Note: the PDK is modified. The flow below ran on ASAP7 with modified .lib files, in which the cells' delays, pin capacitances and power were randomly rescaled. The results are therefore not those of the original ASAP7. The other PDK files (.lef, .gds, wire RC) are unchanged.

### src/rtl/pattern_history_table.sv
// Gshare pattern history table: 2**M two-bit saturating counters indexed by
// history XOR word-aligned PC, one-cycle registered prediction, mispredict stats.

module pht_counter (
    input  logic       clk,
    input  logic       reset_n,
    input  logic       we_i,
    input  logic       taken_i,
    output logic [1:0] cnt_d_o
);
    logic [1:0] cnt_q, cnt_d;

    always_comb begin
        cnt_d = cnt_q;
        if (we_i) begin
            if (taken_i && cnt_q != 2'b11)       cnt_d = cnt_q + 2'b01;
            else if (!taken_i && cnt_q != 2'b00) cnt_d = cnt_q - 2'b01;
        end
    end

    always_ff @(posedge clk or negedge reset_n) begin
        if (!reset_n) cnt_q <= 2'b01;
        else          cnt_q <= cnt_d;
    end

    // Next-state value is exported so a same-cycle read sees the update.
    assign cnt_d_o = cnt_d;
endmodule

module pattern_history_table #(
    parameter int M       = 4,
    parameter int PC_BITS = 32,
    parameter int CNT_W   = 16
) (
    input  logic               clk,
    input  logic               reset_n,
    input  logic [M-1:0]       bhr_in,
    input  logic               pred_req,
    input  logic [PC_BITS-1:0] pred_pc,
    output logic               pred_valid,
    output logic               pred_taken,
    output logic [M-1:0]       pred_index,
    input  logic               upd_valid,
    input  logic [M-1:0]       upd_index,
    input  logic               upd_taken,
    input  logic               upd_mispredict,
    output logic [CNT_W-1:0]   mispredict_count
);
    localparam int DEPTH = 1 << M;

    logic [DEPTH-1:0][1:0] cnt_nxt;
    logic [M-1:0]          idx;
    logic                  valid_q, valid_d;
    logic                  taken_q, taken_d;
    logic [M-1:0]          index_q, index_d;
    logic [CNT_W-1:0]      mcnt_q, mcnt_d;
    logic                  unused_pc;

    assign idx       = bhr_in ^ pred_pc[M+1:2];
    assign unused_pc = ^{pred_pc[PC_BITS-1:M+2], pred_pc[1:0]};

    for (genvar g = 0; g < DEPTH; g++) begin : g_entry
        pht_counter u_cnt (
            .clk     (clk),
            .reset_n (reset_n),
            .we_i    (upd_valid && (upd_index == M'(g))),
            .taken_i (upd_taken),
            .cnt_d_o (cnt_nxt[g])
        );
    end

    always_comb begin
        valid_d = pred_req;
        taken_d = taken_q;
        index_d = index_q;
        if (pred_req) begin
            taken_d = cnt_nxt[idx][1];
            index_d = idx;
        end
        mcnt_d = mcnt_q;
        if (upd_valid && upd_mispredict && mcnt_q != {CNT_W{1'b1}})
            mcnt_d = mcnt_q + CNT_W'(1);
    end

    always_ff @(posedge clk or negedge reset_n) begin
        if (!reset_n) begin
            valid_q <= 1'b0;
            taken_q <= 1'b0;
            index_q <= '0;
            mcnt_q  <= '0;
        end else begin
            valid_q <= valid_d;
            taken_q <= taken_d;
            index_q <= index_d;
            mcnt_q  <= mcnt_d;
        end
    end

    assign pred_valid       = valid_q;
    assign pred_taken       = taken_q;
    assign pred_index       = index_q;
    assign mispredict_count = mcnt_q;
endmodule

### config.mk
export PLATFORM = asap7
export DESIGN_NAME = pattern_history_table
export DESIGN_NICKNAME = d
export VERILOG_FILES = /design/src/rtl/pattern_history_table.sv
export SDC_FILE = /design/constraint.sdc
export NUM_CORES = 1
export LEC_CHECK = 0
export BC_NLDM_LIB_FILES = /design/modified/asap7sc7p5t_AO_RVT_FF_nldm_211120.lib /design/modified/asap7sc7p5t_INVBUF_RVT_FF_nldm_220122.lib /design/modified/asap7sc7p5t_OA_RVT_FF_nldm_211120.lib /design/modified/asap7sc7p5t_SIMPLE_RVT_FF_nldm_211120.lib /design/modified/asap7sc7p5t_SEQ_RVT_FF_nldm_220123.lib
export BUFFER_PORTS_ARGS = -buffer_cell BUFx3_ASAP7_75t_R
export CORE_ASPECT_RATIO = 1.2
export CORE_MARGIN = 1.2
export CORE_UTILIZATION = 60
export CORNER = BC
export DETAILED_ROUTE_END_ITERATION = 8
export PLACE_DENSITY = 0.93
export SLEW_MARGIN = 0
export SYNTH_ARGS = -nofsm -noshare
export SYNTH_HDL_FRONTEND = slang
export SYNTH_SLANG_ARGS = --single-unit
export TNS_END_PERCENT = 50
### constraint.sdc
# times in ps, capacitances in fF
create_clock -name clk -period 635 [get_ports clk]
set_input_delay 158.75 -clock clk [delete_from_list [all_inputs] [get_ports clk]]
set_output_delay 158.75 -clock clk [all_outputs]
set_load 2 [all_outputs]
### asap7_excerpts/config.mk
# Excerpt of asap7/config.mk
# A value set with ?= is a default, which the design's own settings replace.
export DONT_USE_CELLS          = *x1p*_ASAP7* *xp*_ASAP7*
export DONT_USE_CELLS          += SDF* ICG*
export PLACE_DENSITY ?= 0.60
export MIN_ROUTING_LAYER       ?= M2
export MIN_CLK_ROUTING_LAYER   ?= M4
export MAX_ROUTING_LAYER       ?= M7
### asap7_excerpts/tech.lef
# Excerpt of asap7/lef/asap7_tech_1x_201209.lef
LAYER M1
  TYPE ROUTING ;
  DIRECTION VERTICAL ;
  PITCH 0.036 ;
  WIDTH 0.018 ;
END M1
LAYER M2
  TYPE ROUTING ;
  DIRECTION HORIZONTAL ;
  WIDTH 0.018 ;
  PITCH 0.045 0.036 ;
END M2
LAYER M3
  TYPE ROUTING ;
  DIRECTION VERTICAL ;
  PITCH 0.036 ;
  WIDTH 0.018 ;
END M3
LAYER M4
  TYPE ROUTING ;
  DIRECTION HORIZONTAL ;
  PITCH 0.048 ;
  WIDTH 0.024 ;
END M4
LAYER M5
  TYPE ROUTING ;
  DIRECTION VERTICAL ;
  PITCH 0.048 ;
  WIDTH 0.024 ;
END M5
LAYER M6
  TYPE ROUTING ;
  DIRECTION HORIZONTAL ;
  PITCH 0.064 ;
  WIDTH 0.032 ;
END M6
LAYER M7
  TYPE ROUTING ;
  DIRECTION VERTICAL ;
  PITCH 0.064 ;
  WIDTH 0.032 ;
  TYPE ROUTING ;
  DIRECTION VERTICAL ;
END M7
# Excerpt of asap7/lef/asap7sc7p5t_28_R_1x_220121a.lef
SITE asap7sc7p5t
  CLASS CORE ;
  SIZE 0.054 BY 0.270 ;
END asap7sc7p5t
### asap7_excerpts/setRC.tcl
# Excerpt of asap7/setRC.tcl
# kohm/um and fF/um, for estimates until the routed wires are extracted.
set_layer_rc -layer M2 -resistance 4.62311E-02 -capacitance 1.84542E-01
set_layer_rc -layer M3 -resistance 3.63251E-02 -capacitance 1.53955E-01
set_layer_rc -layer M4 -resistance 2.03083E-02 -capacitance 1.89434E-01
set_layer_rc -layer M5 -resistance 1.93005E-02 -capacitance 1.71593E-01
set_layer_rc -layer M6 -resistance 1.18619E-02 -capacitance 1.76146E-01
set_layer_rc -layer M7 -resistance 1.25311E-02 -capacitance 1.47030E-01
set_wire_rc -signal -resistance 3.23151E-02 -capacitance 1.73323E-01
set_wire_rc -clock -resistance 5.13971E-02 -capacitance 1.44549E-01
### asap7_excerpts/modified/cells.lib
/* Modified .lib (not the original ASAP7 values) */
/* An excerpt, not the whole library; the values are the modified ones that the flow read. Cells:
   for some kinds of gate, the type with the most total area after synthesis (run 1). It also covers
   part of the worst setup path after layout (run 1). Some of that path's arcs have their delay
   table, with only the index points near the path's slews and loads. Where several tables fit an
   arc's edges, the slowest sets its delay; tables that set no delay on this path are left out.
   Further tables are examples, with their first few index points only. All files have the units and
   conditions of the first. Everything else is left out. */
/* /design/modified/asap7sc7p5t_AO_RVT_FF_nldm_211120.lib (modified) */
library (asap7sc7p5t_AO_RVT_FF_nldm_211120) {
  delay_model : table_lookup;
  capacitive_load_unit (1,ff);
  leakage_power_unit : "1pW";
  time_unit : "1ps";
  voltage_unit : "1V";
  nom_voltage : 0.77;
  lu_table_template (delay_template_7x7_x1) {
    variable_1 : input_net_transition;
    variable_2 : total_output_net_capacitance;
  }
  power_lut_template (power_template_7x7_x1) {
    variable_1 : input_transition_time;
    variable_2 : total_output_net_capacitance;
  }
  cell (AO21x1_ASAP7_75t_R) {
    area : 0.08748;
    leakage_power () {
      value : 90.2166;
    }
    pin (Y) {
      direction : output;
      function : "(A1 * A2) + (B)";
      max_capacitance : 46.08;
      internal_power () {
        related_pin : "B";
        when : "(!A1 * !A2)";
        rise_power (power_template_7x7_x1) {
          index_1 ("5, 10");
          index_2 ("0.72, 1.44");
          values ( \
            "0.181862, 0.190418", \
            "0.17313, 0.18017" \
          );
        }
      }
    }
    pin (A1) {
      direction : input;
      capacitance : 0.644808;
    }
    pin (A2) {
      direction : input;
      capacitance : 0.65954;
    }
    pin (B) {
      direction : input;
      capacitance : 0.659842;
    }
  }
  cell (AOI22x1_ASAP7_75t_R) {
    area : 0.1458;
    pin (Y) {
      direction : output;
      function : "(!A1 * !B1) + (!A1 * !B2) + (!A2 * !B1) + (!A2 * !B2)";
      max_capacitance : 46.08;
      timing () {
        related_pin : "B2";
        timing_sense : negative_unate;
        timing_type : combinational;
        when : "(!A1 * !A2 * B1)";
        cell_fall (delay_template_7x7_x1) {
          index_1 ("10, 20, 40");
          index_2 ("1.44, 2.88");
          values ( \
            "8.12448, 10.424", \
            "10.1834, 12.789", \
            "12.9353, 16.2976" \
          );
        }
      }
    }
    pin (A1) {
      direction : input;
      capacitance : 1.24687;
    }
    pin (A2) {
      direction : input;
      capacitance : 1.38836;
    }
    pin (B1) {
      direction : input;
      capacitance : 1.14732;
    }
    pin (B2) {
      direction : input;
      capacitance : 1.2985;
    }
  }
}
/* /design/modified/asap7sc7p5t_INVBUF_RVT_FF_nldm_220122.lib (modified) */
library (asap7sc7p5t_INVBUF_RVT_FF_nldm_211120) {
  lu_table_template (delay_template_7x7_x1) {
    variable_1 : input_net_transition;
    variable_2 : total_output_net_capacitance;
  }
  power_lut_template (power_template_7x7_x1) {
    variable_1 : input_transition_time;
    variable_2 : total_output_net_capacitance;
  }
  cell (BUFx2_ASAP7_75t_R) {
    area : 0.0729;
    leakage_power () {
      value : 88.7182;
    }
    pin (Y) {
      direction : output;
      function : "A";
      max_capacitance : 92.16;
    }
    pin (A) {
      direction : input;
      capacitance : 0.634746;
    }
  }
  cell (BUFx3_ASAP7_75t_R) {
    area : 0.08748;
    pin (Y) {
      direction : output;
      function : "A";
      max_capacitance : 92.16;
      timing () {
        related_pin : "A";
        timing_sense : positive_unate;
        timing_type : combinational;
        cell_fall (delay_template_7x7_x1) {
          index_1 ("5, 10");
          index_2 ("23.04, 46.08, 92.16");
          values ( \
            "29.7685, 47.3073, 82.2929", \
            "31.3599, 48.9067, 83.8869" \
          );
        }
      }
    }
    pin (A) {
      direction : input;
      capacitance : 0.762864;
    }
  }
  cell (INVx1_ASAP7_75t_R) {
    area : 0.04374;
    leakage_power () {
      value : 34.5732;
    }
    pin (Y) {
      direction : output;
      function : "!A";
      max_capacitance : 46.08;
      timing () {
        related_pin : "A";
        timing_sense : negative_unate;
        timing_type : combinational;
        cell_rise (delay_template_7x7_x1) {
          index_1 ("40, 80");
          index_2 ("11.52, 23.04");
          values ( \
            "61.0213, 101.136", \
            "79.3924, 119.649" \
          );
        }
      }
      internal_power () {
        related_pin : "A";
        rise_power (power_template_7x7_x1) {
          index_1 ("5, 10");
          index_2 ("0.72, 1.44");
          values ( \
            "0.120208, 0.123803", \
            "0.115739, 0.117903" \
          );
        }
      }
    }
    pin (A) {
      direction : input;
      capacitance : 0.772599;
    }
  }
}
/* /design/modified/asap7sc7p5t_OA_RVT_FF_nldm_211120.lib (modified) */
library (asap7sc7p5t_OA_RVT_FF_nldm_211120) {
  lu_table_template (delay_template_7x7_x1) {
    variable_1 : input_net_transition;
    variable_2 : total_output_net_capacitance;
  }
  cell (OA211x2_ASAP7_75t_R) {
    area : 0.11664;
    pin (Y) {
      direction : output;
      function : "(A1 * B * C) + (A2 * B * C)";
      max_capacitance : 92.16;
      timing () {
        related_pin : "C";
        timing_sense : positive_unate;
        timing_type : combinational;
        when : "(A1 * A2 * B)";
        cell_fall (delay_template_7x7_x1) {
          index_1 ("5, 10, 20");
          index_2 ("1.44, 2.88");
          values ( \
            "28.5009, 31.5505", \
            "30.1041, 33.1677", \
            "33.5489, 36.6176" \
          );
        }
      }
    }
    pin (A1) {
      direction : input;
      capacitance : 0.492461;
    }
    pin (A2) {
      direction : input;
      capacitance : 0.519081;
    }
    pin (B) {
      direction : input;
      capacitance : 0.397685;
    }
    pin (C) {
      direction : input;
      capacitance : 0.407008;
    }
  }
  cell (OA21x2_ASAP7_75t_R) {
    area : 0.10206;
    leakage_power () {
      value : 157.463;
    }
    pin (Y) {
      direction : output;
      function : "(A1 * B) + (A2 * B)";
      max_capacitance : 92.16;
    }
    pin (A1) {
      direction : input;
      capacitance : 0.562705;
    }
    pin (A2) {
      direction : input;
      capacitance : 0.590126;
    }
    pin (B) {
      direction : input;
      capacitance : 0.579052;
    }
  }
}
/* /design/modified/asap7sc7p5t_SIMPLE_RVT_FF_nldm_211120.lib (modified) */
library (asap7sc7p5t_SIMPLE_RVT_FF_nldm_250407) {
  lu_table_template (delay_template_7x7) {
    variable_1 : input_net_transition;
    variable_2 : total_output_net_capacitance;
  }
  cell (AND2x2_ASAP7_75t_R) {
    area : 0.08748;
    cell_leakage_power : 87.7339;
    leakage_power () {
      value : 87.7339;
    }
    pin (Y) {
      direction : output;
      function : "(A * B)";
      max_capacitance : 92.16;
    }
    pin (A) {
      direction : input;
      capacitance : 0.605114;
    }
    pin (B) {
      direction : input;
      capacitance : 0.617402;
    }
  }
  cell (AND4x1_ASAP7_75t_R) {
    area : 0.10206;
    pin (Y) {
      direction : output;
      function : "(A * B * C * D)";
      max_capacitance : 46.08;
      timing () {
        related_pin : "A";
        timing_sense : positive_unate;
        timing_type : combinational;
        cell_rise (delay_template_7x7) {
          index_1 ("80, 160");
          index_2 ("0.72, 1.44, 2.88");
          values ( \
            "42.7175, 46.5469, 53.0066", \
            "53.3048, 57.3285, 63.8932" \
          );
        }
      }
    }
    pin (A) {
      direction : input;
      capacitance : 0.703621;
    }
    pin (B) {
      direction : input;
      capacitance : 0.656829;
    }
    pin (C) {
      direction : input;
      capacitance : 0.654959;
    }
    pin (D) {
      direction : input;
      capacitance : 0.67416;
    }
  }
  cell (MAJx2_ASAP7_75t_R) {
    area : 0.13122;
    cell_leakage_power : 203.87;
    leakage_power () {
      value : 203.87;
    }
    pin (Y) {
      direction : output;
      function : "(A * B) + (A * C) + (B * C)";
      max_capacitance : 92.16;
      timing () {
        related_pin : "A";
        timing_sense : positive_unate;
        timing_type : combinational;
        cell_rise (delay_template_7x7) {
          index_1 ("5, 10");
          index_2 ("1.44, 2.88");
          values ( \
            "20.9322, 24.1708", \
            "22.7515, 25.985" \
          );
        }
      }
    }
    pin (A) {
      direction : input;
      capacitance : 0.600681;
    }
    pin (B) {
      direction : input;
      capacitance : 1.13814;
    }
    pin (C) {
      direction : input;
      capacitance : 0.980125;
    }
  }
  cell (NAND2x1_ASAP7_75t_R) {
    area : 0.08748;
    cell_leakage_power : 144.585;
    leakage_power () {
      value : 144.585;
    }
    pin (Y) {
      direction : output;
      function : "(!A) + (!B)";
      max_capacitance : 46.08;
      timing () {
        related_pin : "A";
        timing_sense : negative_unate;
        timing_type : combinational;
        cell_rise (delay_template_7x7) {
          index_1 ("5, 10, 20");
          index_2 ("0.72, 1.44");
          values ( \
            "7.98759, 10.0499", \
            "9.6758, 11.7504", \
            "12.6631, 15.1316" \
          );
        }
      }
    }
    pin (A) {
      direction : input;
      capacitance : 1.44583;
    }
    pin (B) {
      direction : input;
      capacitance : 1.44794;
    }
  }
  cell (NOR2x1_ASAP7_75t_R) {
    area : 0.08748;
    cell_leakage_power : 50.0015;
    leakage_power () {
      value : 50.0015;
    }
    pin (Y) {
      direction : output;
      function : "(!A * !B)";
      max_capacitance : 46.08;
      timing () {
        related_pin : "A";
        timing_sense : negative_unate;
        timing_type : combinational;
        cell_rise (delay_template_7x7) {
          index_1 ("5, 10");
          index_2 ("0.72, 1.44");
          values ( \
            "6.58985, 8.42458", \
            "7.77353, 9.66682" \
          );
        }
      }
    }
    pin (A) {
      direction : input;
      capacitance : 1.18749;
    }
    pin (B) {
      direction : input;
      capacitance : 1.20357;
    }
  }
  cell (OR3x1_ASAP7_75t_R) {
    area : 0.08748;
    cell_leakage_power : 108.482;
    leakage_power () {
      value : 108.482;
    }
    pin (Y) {
      direction : output;
      function : "(A) + (B) + (C)";
      max_capacitance : 46.08;
    }
    pin (A) {
      direction : input;
      capacitance : 0.712528;
    }
    pin (B) {
      direction : input;
      capacitance : 0.668374;
    }
    pin (C) {
      direction : input;
      capacitance : 0.704432;
    }
  }
  cell (OR4x1_ASAP7_75t_R) {
    area : 0.10206;
    pin (Y) {
      direction : output;
      function : "(A) + (B) + (C) + (D)";
      max_capacitance : 46.08;
      timing () {
        related_pin : "B";
        timing_sense : positive_unate;
        timing_type : combinational;
        cell_fall (delay_template_7x7) {
          index_1 ("5, 10, 20");
          index_2 ("0.72, 1.44");
          values ( \
            "17.5658, 19.6992", \
            "18.2675, 20.3954", \
            "19.8514, 21.9739" \
          );
        }
      }
    }
    pin (A) {
      direction : input;
      capacitance : 0.716054;
    }
    pin (B) {
      direction : input;
      capacitance : 0.668873;
    }
    pin (C) {
      direction : input;
      capacitance : 0.667444;
    }
    pin (D) {
      direction : input;
      capacitance : 0.687183;
    }
  }
  cell (TIEHIx1_ASAP7_75t_R) {
    area : 0.04374;
    cell_leakage_power : 1.59997;
    leakage_power () {
      value : 1.59997;
    }
    pin (H) {
      direction : output;
      function : "1";
    }
  }
  cell (XNOR2x2_ASAP7_75t_R) {
    area : 0.16038;
    cell_leakage_power : 200.675;
    leakage_power () {
      value : 200.675;
    }
    pin (Y) {
      direction : output;
      function : "(A * B) + (!A * !B)";
      max_capacitance : 92.16;
      timing () {
        related_pin : "A";
        timing_sense : non_unate;
        timing_type : combinational;
        cell_rise (delay_template_7x7) {
          index_1 ("5, 10, 20");
          index_2 ("1.44, 2.88, 5.76");
          values ( \
            "27.1632, 30.1335, 35.4663", \
            "28.6768, 31.6542, 36.9816", \
            "31.3259, 34.2995, 39.6406" \
          );
        }
      }
    }
    pin (A) {
      direction : input;
      capacitance : 1.07142;
    }
    pin (B) {
      direction : input;
      capacitance : 1.0042;
    }
  }
}
/* /design/modified/asap7sc7p5t_SEQ_RVT_FF_nldm_220123.lib (modified) */
library (asap7sc7p5t_SEQ_RVT_FF_nldm_220123) {
  lu_table_template (delay_template_7x7) {
    variable_1 : input_net_transition;
    variable_2 : total_output_net_capacitance;
  }
  power_lut_template (passive_power_template_7x1) {
    variable_1 : input_transition_time;
  }
  cell (DFFASRHQNx1_ASAP7_75t_R) {
    area : 0.37908;
    leakage_power () {
      value : 186.858;
    }
    pin (QN) {
      direction : output;
      function : "IQN";
      max_capacitance : 46.08;
      timing () {
        related_pin : "CLK";
        timing_sense : non_unate;
        timing_type : rising_edge;
        cell_rise (delay_template_7x7) {
          index_1 ("5, 10");
          index_2 ("0.72, 1.44, 2.88");
          values ( \
            "47.6576, 52.2138, 59.734", \
            "49.6121, 54.1813, 61.7051" \
          );
        }
      }
    }
    pin (CLK) {
      direction : input;
      capacitance : 0.593719;
      internal_power () {
        when : "(!D * !RESETN * !SETN * !QN)";
        rise_power (passive_power_template_7x1) {
          index_1 ("5, 10");
          values ( \
            "0.324465, 0.31977" \
          );
        }
      }
    }
    pin (D) {
      direction : input;
      capacitance : 0.735646;
    }
    pin (RESETN) {
      direction : input;
      capacitance : 0.947433;
    }
    pin (SETN) {
      direction : input;
      capacitance : 1.37406;
    }
    ff (IQN,IQNN) {
      clear : "!SETN";
      clocked_on : "CLK";
      next_state : "!D";
      preset : "!RESETN";
    }
  }
}
The following results are with the modified .lib, not the original.
=== Word level (Yosys, flattened, before mapping) ===
Cells that the tools add are included.

* Register bits after elaboration: 54
* Output and inout port bits: 22
* Word-level logic and storage cells: 205
* Bits of input ports: 46

* $lt $le $gt $ge: 1
* Equality and inequality tests: 32
* Multiplexer cells: 50
* Reduce and logical (&&, ||, !) cells: 68
* Bitwise gates (word level): 1
* $add $sub $neg: 33

{| class="wikitable"
|+ Operators with widths
! cell !! number
|-
| 2-bit two-way mux || 49
|-
| 1-bit logical AND || 50
|-
| 2-bit by 1-bit adder with 2-bit output (second input constant) || 16
|-
| 4-bit equality test (second input constant) || 8
|-
| 2-bit != test (second input constant) || 16
|-
| 2-bit nonzero test || 16
|-
| 2-bit by 1-bit subtractor with 2-bit output (second input constant) || 16
|-
| 16-bit by 1-bit adder with 16-bit output (second input constant) || 1
|-
| 4-bit by 3-bit equality test with 1-bit output (second input constant) || 4
|-
| 16-bit != test (second input constant) || 1
|-
| 2-bit binary-select mux with 4-bit select || 1
|-
| 4-bit by 2-bit equality test with 1-bit output (second input constant) || 2
|-
| 4-bit by 5-bit less-than comparator with 1-bit output (second input constant) || 1
|-
| 4-bit by 1-bit equality test with 1-bit output (second input constant) || 1
|-
| 4-bit zero test || 1
|-
| 4-bit bitwise XOR || 1
|-
| 1-bit zero test || 1
|}

=== Depth between registers and ports, before layout ===
Gate-level depths: netlist (run 1).

* Depth after elaboration: 7
* Gate-level depth with buffers: 9
* Depth with buffers taken out: 7

=== Hierarchy ===
From an unflattened synthesis (run 1), not the netlist that was laid out.

* Cell total of the unflattened synthesis: 336
* Area total of the unflattened synthesis: 46.248 µm²

{| class="wikitable"
|+ Modules (own cells, without submodules)
! module !! times used !! cells each !! seq. area each (µm²) !! area an instance (µm²)
|-
| pht_counter || 16 || 11 || 0.758 || 1.560
|-
| pattern_history_table || 1 || 160 || 8.340 || 21.287
|}

=== Worst setup path after synthesis (run 1) ===
Ideal clock, no wire load.

* Kind: in2reg
* Start: input port upd_index[1]
* End: register taken_q (netlist: pred_taken)
* Arrival time: 328.8 ps
* Required time: 616.4 ps
* Library setup time: 18.6 ps
* Path buffers: 2
* Cell stages on the path: 9
* Slack: 287.5 ps
* Cell sequence: BUFx6f AND3x1 AND4x1 OA211x2 BUFx6f AND3x1 AOI211x1 AOI211x1 OR3x2

{| class="wikitable"
|+ RTL lines
! what !! RTL line !! RTL
|-
| from (decl) || 44 || <nowiki>input logic [M-1:0] upd_index,</nowiki>
|-
| to (signal assigned) || 93 || <nowiki>taken_q <= taken_d;</nowiki>
|-
| to (decl) || 54 || <nowiki>logic taken_q, taken_d;</nowiki>
|}

=== Final worst setup path (run 1) ===
* Start: input port upd_taken
* End: register taken_q (netlist: pred_taken)

* Cells in the longest elaborated chain, start to end: 7
* Elaborated cells between the ends (all ways): 83
* Those cells by class: mux (50); reduce/logical (33)

{| class="wikitable"
|+ RTL lines
! what !! RTL line !! RTL
|-
| from (decl) || 45 || <nowiki>input logic upd_taken,</nowiki>
|-
| 1-bit zero test || 17 || <nowiki>else if (!taken_i && cnt_q != 2'b00) cnt_d = cnt_q - 2'b01;</nowiki>
|-
| 1-bit logical AND || 17 ||
|-
| 2-bit two-way mux || 17 ||
|-
| 2-bit two-way mux || 16 || <nowiki>if (taken_i && cnt_q != 2'b11) cnt_d = cnt_q + 2'b01;</nowiki>
|-
| 2-bit two-way mux || 15 || <nowiki>if (we_i) begin</nowiki>
|-
| 2-bit binary-select mux with 4-bit select (*) || 77 || <nowiki>taken_d = cnt_nxt[idx][1];</nowiki>
|-
| 2-bit two-way mux (implied by the code) (*) || 77 ||
|}

Every way passes the cells marked *; elsewhere a longest branch is shown, timed or not. The select of a mux whose other input is x is not followed.
A chain may end at the register's enable or synchronous reset.

=== The excerpt's cells in the synthesized netlist (run 1) ===
{| class="wikitable"
|+ Instances and area
! cell type !! number !! area (µm²)
|-
| DFFASRHQNx1 || 54 || 20.470
|-
| INVx1 || 59 || 2.581
|-
| AO21x1 || 28 || 2.449
|-
| OA21x2 || 23 || 2.347
|-
| XNOR2x2 || 13 || 2.085
|-
| NAND2x1 || 18 || 1.575
|-
| AND2x2 || 16 || 1.400
|-
| NOR2x1 || 15 || 1.312
|-
| OR3x1 || 13 || 1.137
|-
| OR4x1 || 9 || 0.919
|-
| OA211x2 || 7 || 0.816
|-
| BUFx2 || 8 || 0.583
|-
| AND4x1 || 5 || 0.510
|-
| AOI22x1 || 3 || 0.437
|-
| BUFx3 || 3 || 0.262
|-
| MAJx2 || 2 || 0.262
|-
| TIEHIx1 || 1 || 0.044
|-
| types not in the excerpt (21) || 76 || 9.521
|-
| total || 353 || 48.712
|}

=== Slew, load and delay along the final worst setup path (run 1) ===
Extracted parasitics: loads include the wires, and delays are computed at the effective capacitance, not at the whole load.

* Kind: in2reg
* Input arrival: 158.8 ps

{| class="wikitable"
|+ Arc by arc
! cell type !! pins !! edges !! input wire delay (ps) !! slew at the input (ps) !! fanout !! load capacitance (fF) !! arc delay (ps)
|-
| BUFx3 || A -> Y || fall -> fall || 0.0 || 0.1 || 32 || 28.40 || 29.9
|-
| INVx1 || A -> Y || fall -> rise || 4.7 || 55.3 || 16 || 17.15 || 85.8
|-
| AND4x1 || A -> Y || rise -> rise || 3.5 || 150.9 || 1 || 1.37 || 55.7
|-
| AOI22x1 || B2 -> Y || rise -> fall || 0.1 || 21.5 || 2 || 1.53 || 10.5
|-
| AO33x2 || B3 -> Y || fall -> fall || 0.1 || 27.1 || 1 || 0.89 || 27.4
|-
| OR4x1 || B -> Y || fall -> fall || 0.1 || 7.6 || 1 || 0.58 || 17.5
|-
| OA211x2 || C -> Y || fall -> fall || 0.1 || 6.7 || 1 || 0.82 || 27.7
|-
| OR3x2 || B -> Y || fall -> fall || 0.1 || 10.0 || 1 || 0.85 || 17.6
|}

* Arrival time: 439.6 ps
* Required time: 679.6 ps
* Slack: 240.0 ps

The following results are with the modified .lib, not the original.
==> results.yml, run 1 <==
min_path:
  worst_hold_path_type: "flip-flop to flip-flop"
worst_setup_path:
  critical_path_cell_with_the_highest_stage_delay: "INVx1_ASAP7_75t_R"
  required_ps: 680
  path_cells: "BUFx3 > INVx1 > AND4x1 > AOI22x1 > AO33x2 > OR4x1 > OA211x2 > OR3x2"
  critical_path.startpoint_type: "primary input"
  critical_path.max_stage_delay_ps: 86
  peak_fanout_along_the_critical_path: 32
  worst_setup_path_end_kind: "flip-flop"
  setup.worst_path.class: "primary input to flip-flop"
  timing.critical_path.arrival_ps: 440
floorplanning:
  boundaryPins: 68
  die-area_um2: 130
  fp.coreArea_um2: 79.3
  fp.dieW_um: 10.6
  initial_utilization: 0.615
  std_cell_rows: 36
  dieHeight_um: 12.3
cts:
  cts_hold_buffers_added: 0
  cts_tree: "done"
  cts-htree-levels: 2
  cts_made_buffers: 5
  cts_clk_pin_slew_worst_paths_ps: 39
  clk_root_buffer_cell: "BUFx2_ASAP7_75t_R"
  clock_sinks: 54
  clockBufferDepth: 2
  post-cts-setup-buffer-count: 0
  post_cts.resized_instances: 0
  insertion_delay_ps: 46
placement:
  globalplace.congestion: 0.521
  place.detailed.hpwl_um: 670
  io_buffer_count: 39
global_route:
  grt_first_pass_wirelength_mm: 1.50
  grt_remaining_overflow: 0
  gr-usage-m4: 0.0209
  grt.m2_usage: 0.184
  global_route.usage.m3: 0.187
  grt_start_max_net_pins: 55
  grt_usage: 0.0850
  grt-busiest-layer: "M3"
  vias_in_the_first_global_route: 3436
pwr:
  p_leak_nw: 35.4
  p_total_w: 0.000352
  pwr_density_cell_mw_per_mm2: 6270
  largest_vdd_supply_drop_v: 0.00171
status:
  outcome: "finished clean"
detailed_routing:
  routed_wirelength_um: 883
  drtAntennaViolNets: 0
  routedLengthm2_um: 281
  dr_wl_m4_um: 94
  routed-via-count: 3442
  route.detailed.wl_per_inst_um: 1.72
  drt-pass1-iter-count: 4
  detailroute.wirelength.m3_um: 483
  routed_via_density: 6.71
  drc_violations_left: 0
  detail_route.iter0.violations: 186
timing:
  setup_repair_after_global_routing_missed_its_margin: "false"
  slew_headroom: 0.513
  timing.final.hold_violations: 0
  count_of_pins_over_their_slew_limit: 0
  final.period_utilization: 0.622
  fin_crit_ps: 395
  fmax_mhz: 2530
  timing.clock.skew_ps: 6.02
  finalHoldWorstSlack_ps: 51.1
  fin_tns_setup_ps: 0
  tightest_slew_ps: 156
  timing.final.setup_violations: 0
logic_synthesis:
  synth.top_cells.by_area: "DFFASRHQNx1_ASAP7_75t_R 42%, INVx1_ASAP7_75t_R 5.3%, AO21x1_ASAP7_75t_R 5.0%, OA21x2_ASAP7_75t_R 4.8%, XNOR2x2_ASAP7_75t_R 4.3%"
  synth-xor-area-share: 0.0527
  synth_simple_gate_area_frac: 0.219
  synth_top_flop_cell: "DFFASRHQNx1_ASAP7_75t_R"
  post-synth-top-area-fraction: 0.420
  synth-compound-area-share: 0.224
  count_of_synthesis_stage_warnings_from_yosys: 1
  netlist.top_cell.by_area: "DFFASRHQNx1_ASAP7_75t_R"
  postSynth.asyncResetShare: 1.00
  main_combinational_cell_family_by_area_after_synthesis: "compound AO/OA/AOI/OAI gates"
  synth_seq_cells: 54
  syn_inst: 353
  average_footprint_of_a_synthesized_cell_um2: 0.138
  mappedNetlistArea_um2: 48.7
  number_of_distinct_library_cells_after_synthesis: 38
  synth_sequential_area_ratio: 0.420
  synth_adder_area_share: 0.00539
finish:
  final_net_count: 486
  area_growth_syn_to_layout_pct: 15.4
  layout-drive-gt1-share: 0.281
  diodes: 0
  final_util: 0.709
flow_run:
  cap_viol_max_count: 0
worst paths after layout:
check	from	to	slack (ps)	depth (start not counted)
worst max-delay path	upd_taken	pred_taken$_DFFE_PN0P_	240	8
worst min-delay path	g_entry[15].u_cnt.cnt_q[1]$_DFF_PN0_	g_entry[15].u_cnt.cnt_q[1]$_DFF_PN0_	51	1
worst max register to register	mispredict_count[1]$_DFFE_PN0P_	mispredict_count[13]$_DFFE_PN0P_	384	7
worst min register to register	g_entry[15].u_cnt.cnt_q[1]$_DFF_PN0_	g_entry[15].u_cnt.cnt_q[1]$_DFF_PN0_	51	1
max in group asynchronous	reset_n	g_entry[1].u_cnt.cnt_q[0]$_DFF_PN1_	433	1
min in group asynchronous	reset_n	pred_valid$_DFF_PN0_	119	1
report_power, final:
part | internal [W] | total [W] | switching [W]
Combinational | 0.0000651 | 0.000124 | 0.0000593
Clock | 0.0000243 | 0.0000711 | 0.0000468
Sequential | 0.000134 | 0.000157 | 0.0000225
Total | 0.000224 | 0.000352 | 0.000129
sequential cells by signal, indices dropped and copies added (netlist names):
signal,count
pred_valid,1
g_entry.u_cnt.cnt_q,32
pred_taken,1
mispredict_count,16
pred_index,4
cells by family (layout without fill, tap and decap cells):
group / count (synthesis) / count (layout)
buffers and inverters: 73 / 108
AO/OA/AOI/OAI: 98 / 98
other: 1 / 54
adder cells (fa/ha/maj): 2 / 2
XOR/XNOR: 16 / 16
AND/OR/NAND/NOR: 109 / 109
flip-flops: 54 / 54
layer usage:
metal,vias to the layer above,part of all wire
M1,1335,-
M2,1875,0.32
M3,208,0.55
M4,24,0.11
M5,0,0.026
M6,0,0
M7,-,0
synth_stat cells, types with 3 or more instances:
master,number
AO21x1_ASAP7_75t_R,28
OA211x2_ASAP7_75t_R,7
AND2x2_ASAP7_75t_R,16
BUFx3_ASAP7_75t_R,3
NAND2x1_ASAP7_75t_R,18
AOI21x1_ASAP7_75t_R,3
AND5x1_ASAP7_75t_R,3
BUFx2_ASAP7_75t_R,8
OR5x1_ASAP7_75t_R,7
AND4x1_ASAP7_75t_R,5
XOR2x2_ASAP7_75t_R,3
AOI22x1_ASAP7_75t_R,3
OR4x1_ASAP7_75t_R,9
NOR2x1_ASAP7_75t_R,15
XNOR2x2_ASAP7_75t_R,13
INVx1_ASAP7_75t_R,59
OR3x1_ASAP7_75t_R,13
DFFASRHQNx1_ASAP7_75t_R,54
OR2x2_ASAP7_75t_R,6
OA21x2_ASAP7_75t_R,23
AND3x1_ASAP7_75t_R,11
AO221x1_ASAP7_75t_R,8
OAI21x1_ASAP7_75t_R,17
critical path, delay by kind of cell:
| kind | cells | cell delay, ps |
|---|---|---|
| buffers and inverters | 2 | 116 |
| AND/OR/NAND/NOR | 3 | 91 |
| AO/OA/AOI/OAI | 3 | 66 |
cell type report:
type / instances / area [um^2]
Clock buffer: 7 / 0.598
Clock inverter: 1 / 0.102
Fill cell: 398 / 23.1
Inverter: 60 / 2.67
Multi-Input combinational cell: 225 / 24.4
Sequential cell: 54 / 20.5
Tap cell: 72 / 2.10
Tie cell: 54 / 2.36
Timing Repair Buffer: 40 / 3.50
layout by cell type (no fill, tap or decap), drive strengths merged, types with 5 or more instances in the layout:
cell type / netlist / routed
AND2: 17 / 17
AND3: 11 / 11
AND4: 5 / 5
AND5: 5 / 5
AO21: 28 / 28
AO221: 8 / 8
BUF: 13 / 47
DFFASRHQN: 54 / 54
INV: 60 / 61
NAND2: 18 / 18
NOR2: 15 / 15
OA21: 23 / 23
OA211: 7 / 7
OAI21: 17 / 17
OR2: 6 / 6
OR3: 14 / 14
OR4: 9 / 9
OR5: 7 / 7
TIEHI: 1 / 54
XNOR2: 13 / 13
stage by stage:
stage                     setup slack, ps  std cells  cell area (um^2)
after floorplan                       288        406              51.0
after global placement                195        505              55.5
after CTS                             245        513              56.2
after detailed placement              193        505              55.5
after global routing                  237        513              56.2
final                                 240        513              56.2
No activity file was read; power rests on OpenSTA's default activity.
==> run 2, diff against run 1 <==
ABC_AREA = 1   (was default)
CORE_UTILIZATION = 57   (was 60)
PLACE_DENSITY = 0.89   (was 0.93)
clock period = 400 ps   (was 635 ps; I/O delays follow)
The following results are with the modified .lib, not the original.
==> run 2 against run 1 <==
  * Critical path depth fell by 6
  * Non-clock buffer count fell by 1
  * Routed wire length rose by 1.2%
  * Setup slack got worse by 110 ps
  * Flip-flop and latch count did not move
  * Final area rose by 5.7%
  * Hold slack got worse by 3.3 ps
==> results.yml, run 2 <==
status:
  outcome: "finished clean"
detailed_routing:
  routed-via-count: 3537
  detailroute.wirelength.m3_um: 506
  routed_via_density: 6.35
  drt-pass1-iter-count: 4
  drtAntennaViolNets: 0
  routed_wirelength_um: 894
  drc_violations_left: 0
  detail_route.iter0.violations: 51
  routedLengthm2_um: 301
  dr_wl_m4_um: 62
  route.detailed.wl_per_inst_um: 1.61
logic_synthesis:
  postSynth.asyncResetShare: 1.00
  syn_inst: 389
  synth.top_cells.by_area: "DFFASRHQNx1_ASAP7_75t_R 40%, AOI21x1_ASAP7_75t_R 14%, NOR2x1_ASAP7_75t_R 9.7%, INVx1_ASAP7_75t_R 5.9%, AO21x1_ASAP7_75t_R 4.4%"
  mappedNetlistArea_um2: 51.5
  synth_sequential_area_ratio: 0.398
  average_footprint_of_a_synthesized_cell_um2: 0.132
  netlist.top_cell.by_area: "DFFASRHQNx1_ASAP7_75t_R"
  count_of_synthesis_stage_warnings_from_yosys: 1
  yosys.cell_count.top_type: "INVx1_ASAP7_75t_R"
  synth_top_flop_cell: "DFFASRHQNx1_ASAP7_75t_R"
  post-synth-top-area-fraction: 0.398
  synth_seq_cells: 54
  post_synth_most_frequent_cells: "69 x INVx1_ASAP7_75t_R, 61 x AOI21x1_ASAP7_75t_R, 57 x NOR2x1_ASAP7_75t_R"
  number_of_distinct_library_cells_after_synthesis: 35
cts:
  cts_made_buffers: 5
  cts-htree-levels: 2
  clockBufferDepth: 2
  cts_hold_buffers_added: 0
  clock_sinks: 54
  post_cts.resized_instances: 0
  clk_root_buffer_cell: "BUFx2_ASAP7_75t_R"
  cts_clk_pin_slew_worst_paths_ps: 43
  cts_tree: "done"
  insertion_delay_ps: 47
  post-cts-setup-buffer-count: 0
global_route:
  vias_in_the_first_global_route: 3537
  grt_first_pass_wirelength_mm: 1.54
  grt_usage: 0.0811
  grt_remaining_overflow: 0
  grt_start_max_net_pins: 55
timing:
  count_of_pins_over_their_slew_limit: 0
  final.period_utilization: 0.678
  slew_headroom: 0.467
  timing.clock.skew_ps: 6.54
  tightest_slew_ps: 171
  setup_repair_after_global_routing_missed_its_margin: "false"
  timing.final.setup_violations: 0
  minimum_setup_slack_in_the_final_design_ps: 129
  fin_crit_ps: 271
  fmax_mhz: 3690
  timing.final.hold_violations: 0
  fin_tns_setup_ps: 0
placement:
  io_buffer_count: 39
  globalplace.congestion: 0.492
  placement.setup.worst_slack_ps: 96.3
  place.detailed.hpwl_um: 703
worst_setup_path:
  peak_fanout_along_the_critical_path: 6
  required_ps: 300
  startpoint_of_the_worst_slack_reg_to_reg_timing_path: "mispredict_count[0]$_DFFE_PN0P_"
  critical_path.startpoint_type: "flip-flop"
  worst_setup_path_end_kind: "primary output"
  setup.worst_path.class: "flip-flop to primary output"
  r2r_end: "mispredict_count[4]$_DFFE_PN0P_"
  timing.critical_path.arrival_ps: 171
  rrSetupSlack_ps: 162
  worstRegToRegCells: 7
finish:
  largest_reg_flops: 32
  final_common_cell: "INVx1_ASAP7_75t_R"
  area_growth_syn_to_layout_pct: 15.3
  multiInputGateArea_um2: 26.6
  final-seq-area_um2: 20.5
  final_net_count: 526
  layout-drive-gt1-share: 0.212
  diodes: 0
  final.fill_count: 487
  most-common-layout-cells: "69 x INVx1_ASAP7_75t_R, 61 x AOI21x1_ASAP7_75t_R, 57 x NOR2x1_ASAP7_75t_R"
  registers.top_by_ff_count: "g_entry.u_cnt.cnt_q"
min_path:
  worst_hold_startpoint: "pred_req"
  worst_hold_path_type: "primary input to flip-flop"
  worstHoldPathCells: 1
  timing.hold.worst_endpoint: "pred_valid$_DFF_PN0_"
pwr:
  largest_vdd_supply_drop_v: 0.00470
  pwr_density_cell_mw_per_mm2: 13100
  p_leak_nw: 32.5
floorplanning:
  fp.coreArea_um2: 88.1
  std_cell_rows: 38
  boundaryPins: 68
  die-area_um2: 142
  fp.dieW_um: 11.1
  initial_utilization: 0.584
  dieHeight_um: 12.8
flow_run:
  cap_viol_max_count: 0
[run 2: changes by cell type in the layout (fill, tap and decap cells not counted), sizes merged, moves of 7 or more]
cell / delta
AND2: -15
AND3: -9
AO221: -8
AOI21: +58
INV: +21
MAJ: +10
NAND2: +7
NOR2: +45
OA21: -15
OR3: -9
XNOR2: -11
[run 2: through the flow]
step	util	area (um^2)	std cells	hold slack, ps	total power [W]
3_3_place_gp	0.667	58.8	549	53.3	0.000670
6_report	0.674	59.4	557	47.9	0.000779
4_1_cts	0.674	59.4	557	48.7	0.000780
2_1_floorplan	-	53.8	442	51.2	0.000607
3_5_place_dp	0.667	58.8	549	54.0	0.000679
5_1_grt	0.674	59.4	557	46.0	0.000806
[run 2: worst max-delay path by stage]
stage,start,to,cells past startpoint
after CTS,mispredict_count[10]$_DFFE_PN0P_,mispredict_count[10],2
after detailed placement,upd_taken,pred_taken$_DFFE_PN0P_,10
after global routing,mispredict_count[10]$_DFFE_PN0P_,mispredict_count[10],2
final,mispredict_count[10]$_DFFE_PN0P_,mispredict_count[10],2
after global placement,pred_pc[2],pred_taken$_DFFE_PN0P_,8
after floorplan,upd_taken,pred_taken$_DFFE_PN0P_,10
[run 2: layer usage]
metal	vias to the layer above	part of all wire	global-route usage
M2	1968	0.34	0.164
M3	176	0.57	0.192
M7	-	0	0
M4	22	0.069	0.0136
M1	1371	-	-
M5	0	0.027	0.0192
M6	0	0	0
[run 2: cells by family after synthesis]
kind of cell             share of synthesized area
AO/OA/AOI/OAI                                0.255
XOR/XNOR                                    0.0314
adder cells (fa/ha/maj)                     0.0306
buffers and inverters                       0.0852
flip-flops                                   0.398
other                                     0.000850
AND/OR/NAND/NOR                              0.200
[run 2: layout make-up]
cell class              instances  area share
tie cells                      54      0.0398
flip-flops and latches         54       0.345
inverters                      79      0.0626
clock buffers                   5     0.00614
clock inverters                 3     0.00417
well taps                      76      0.0373
repair buffers                 39      0.0575
multi-input cells             247       0.448
[run 2: critical path, cell delays in order (launching register included)]
cell and delay, ps:
DFFASRHQNx1_ASAP7_75t_R 78, INVx1_ASAP7_75t_R 28, BUFx3_ASAP7_75t_R 19
[run 2: power breakdown]
group | internal [W] | switching (W)
clock | 0.0000260 | 0.0000798
sequential | 0.000251 | 0.0000632
combinational | 0.000173 | 0.000186
total | 0.000450 | 0.000329
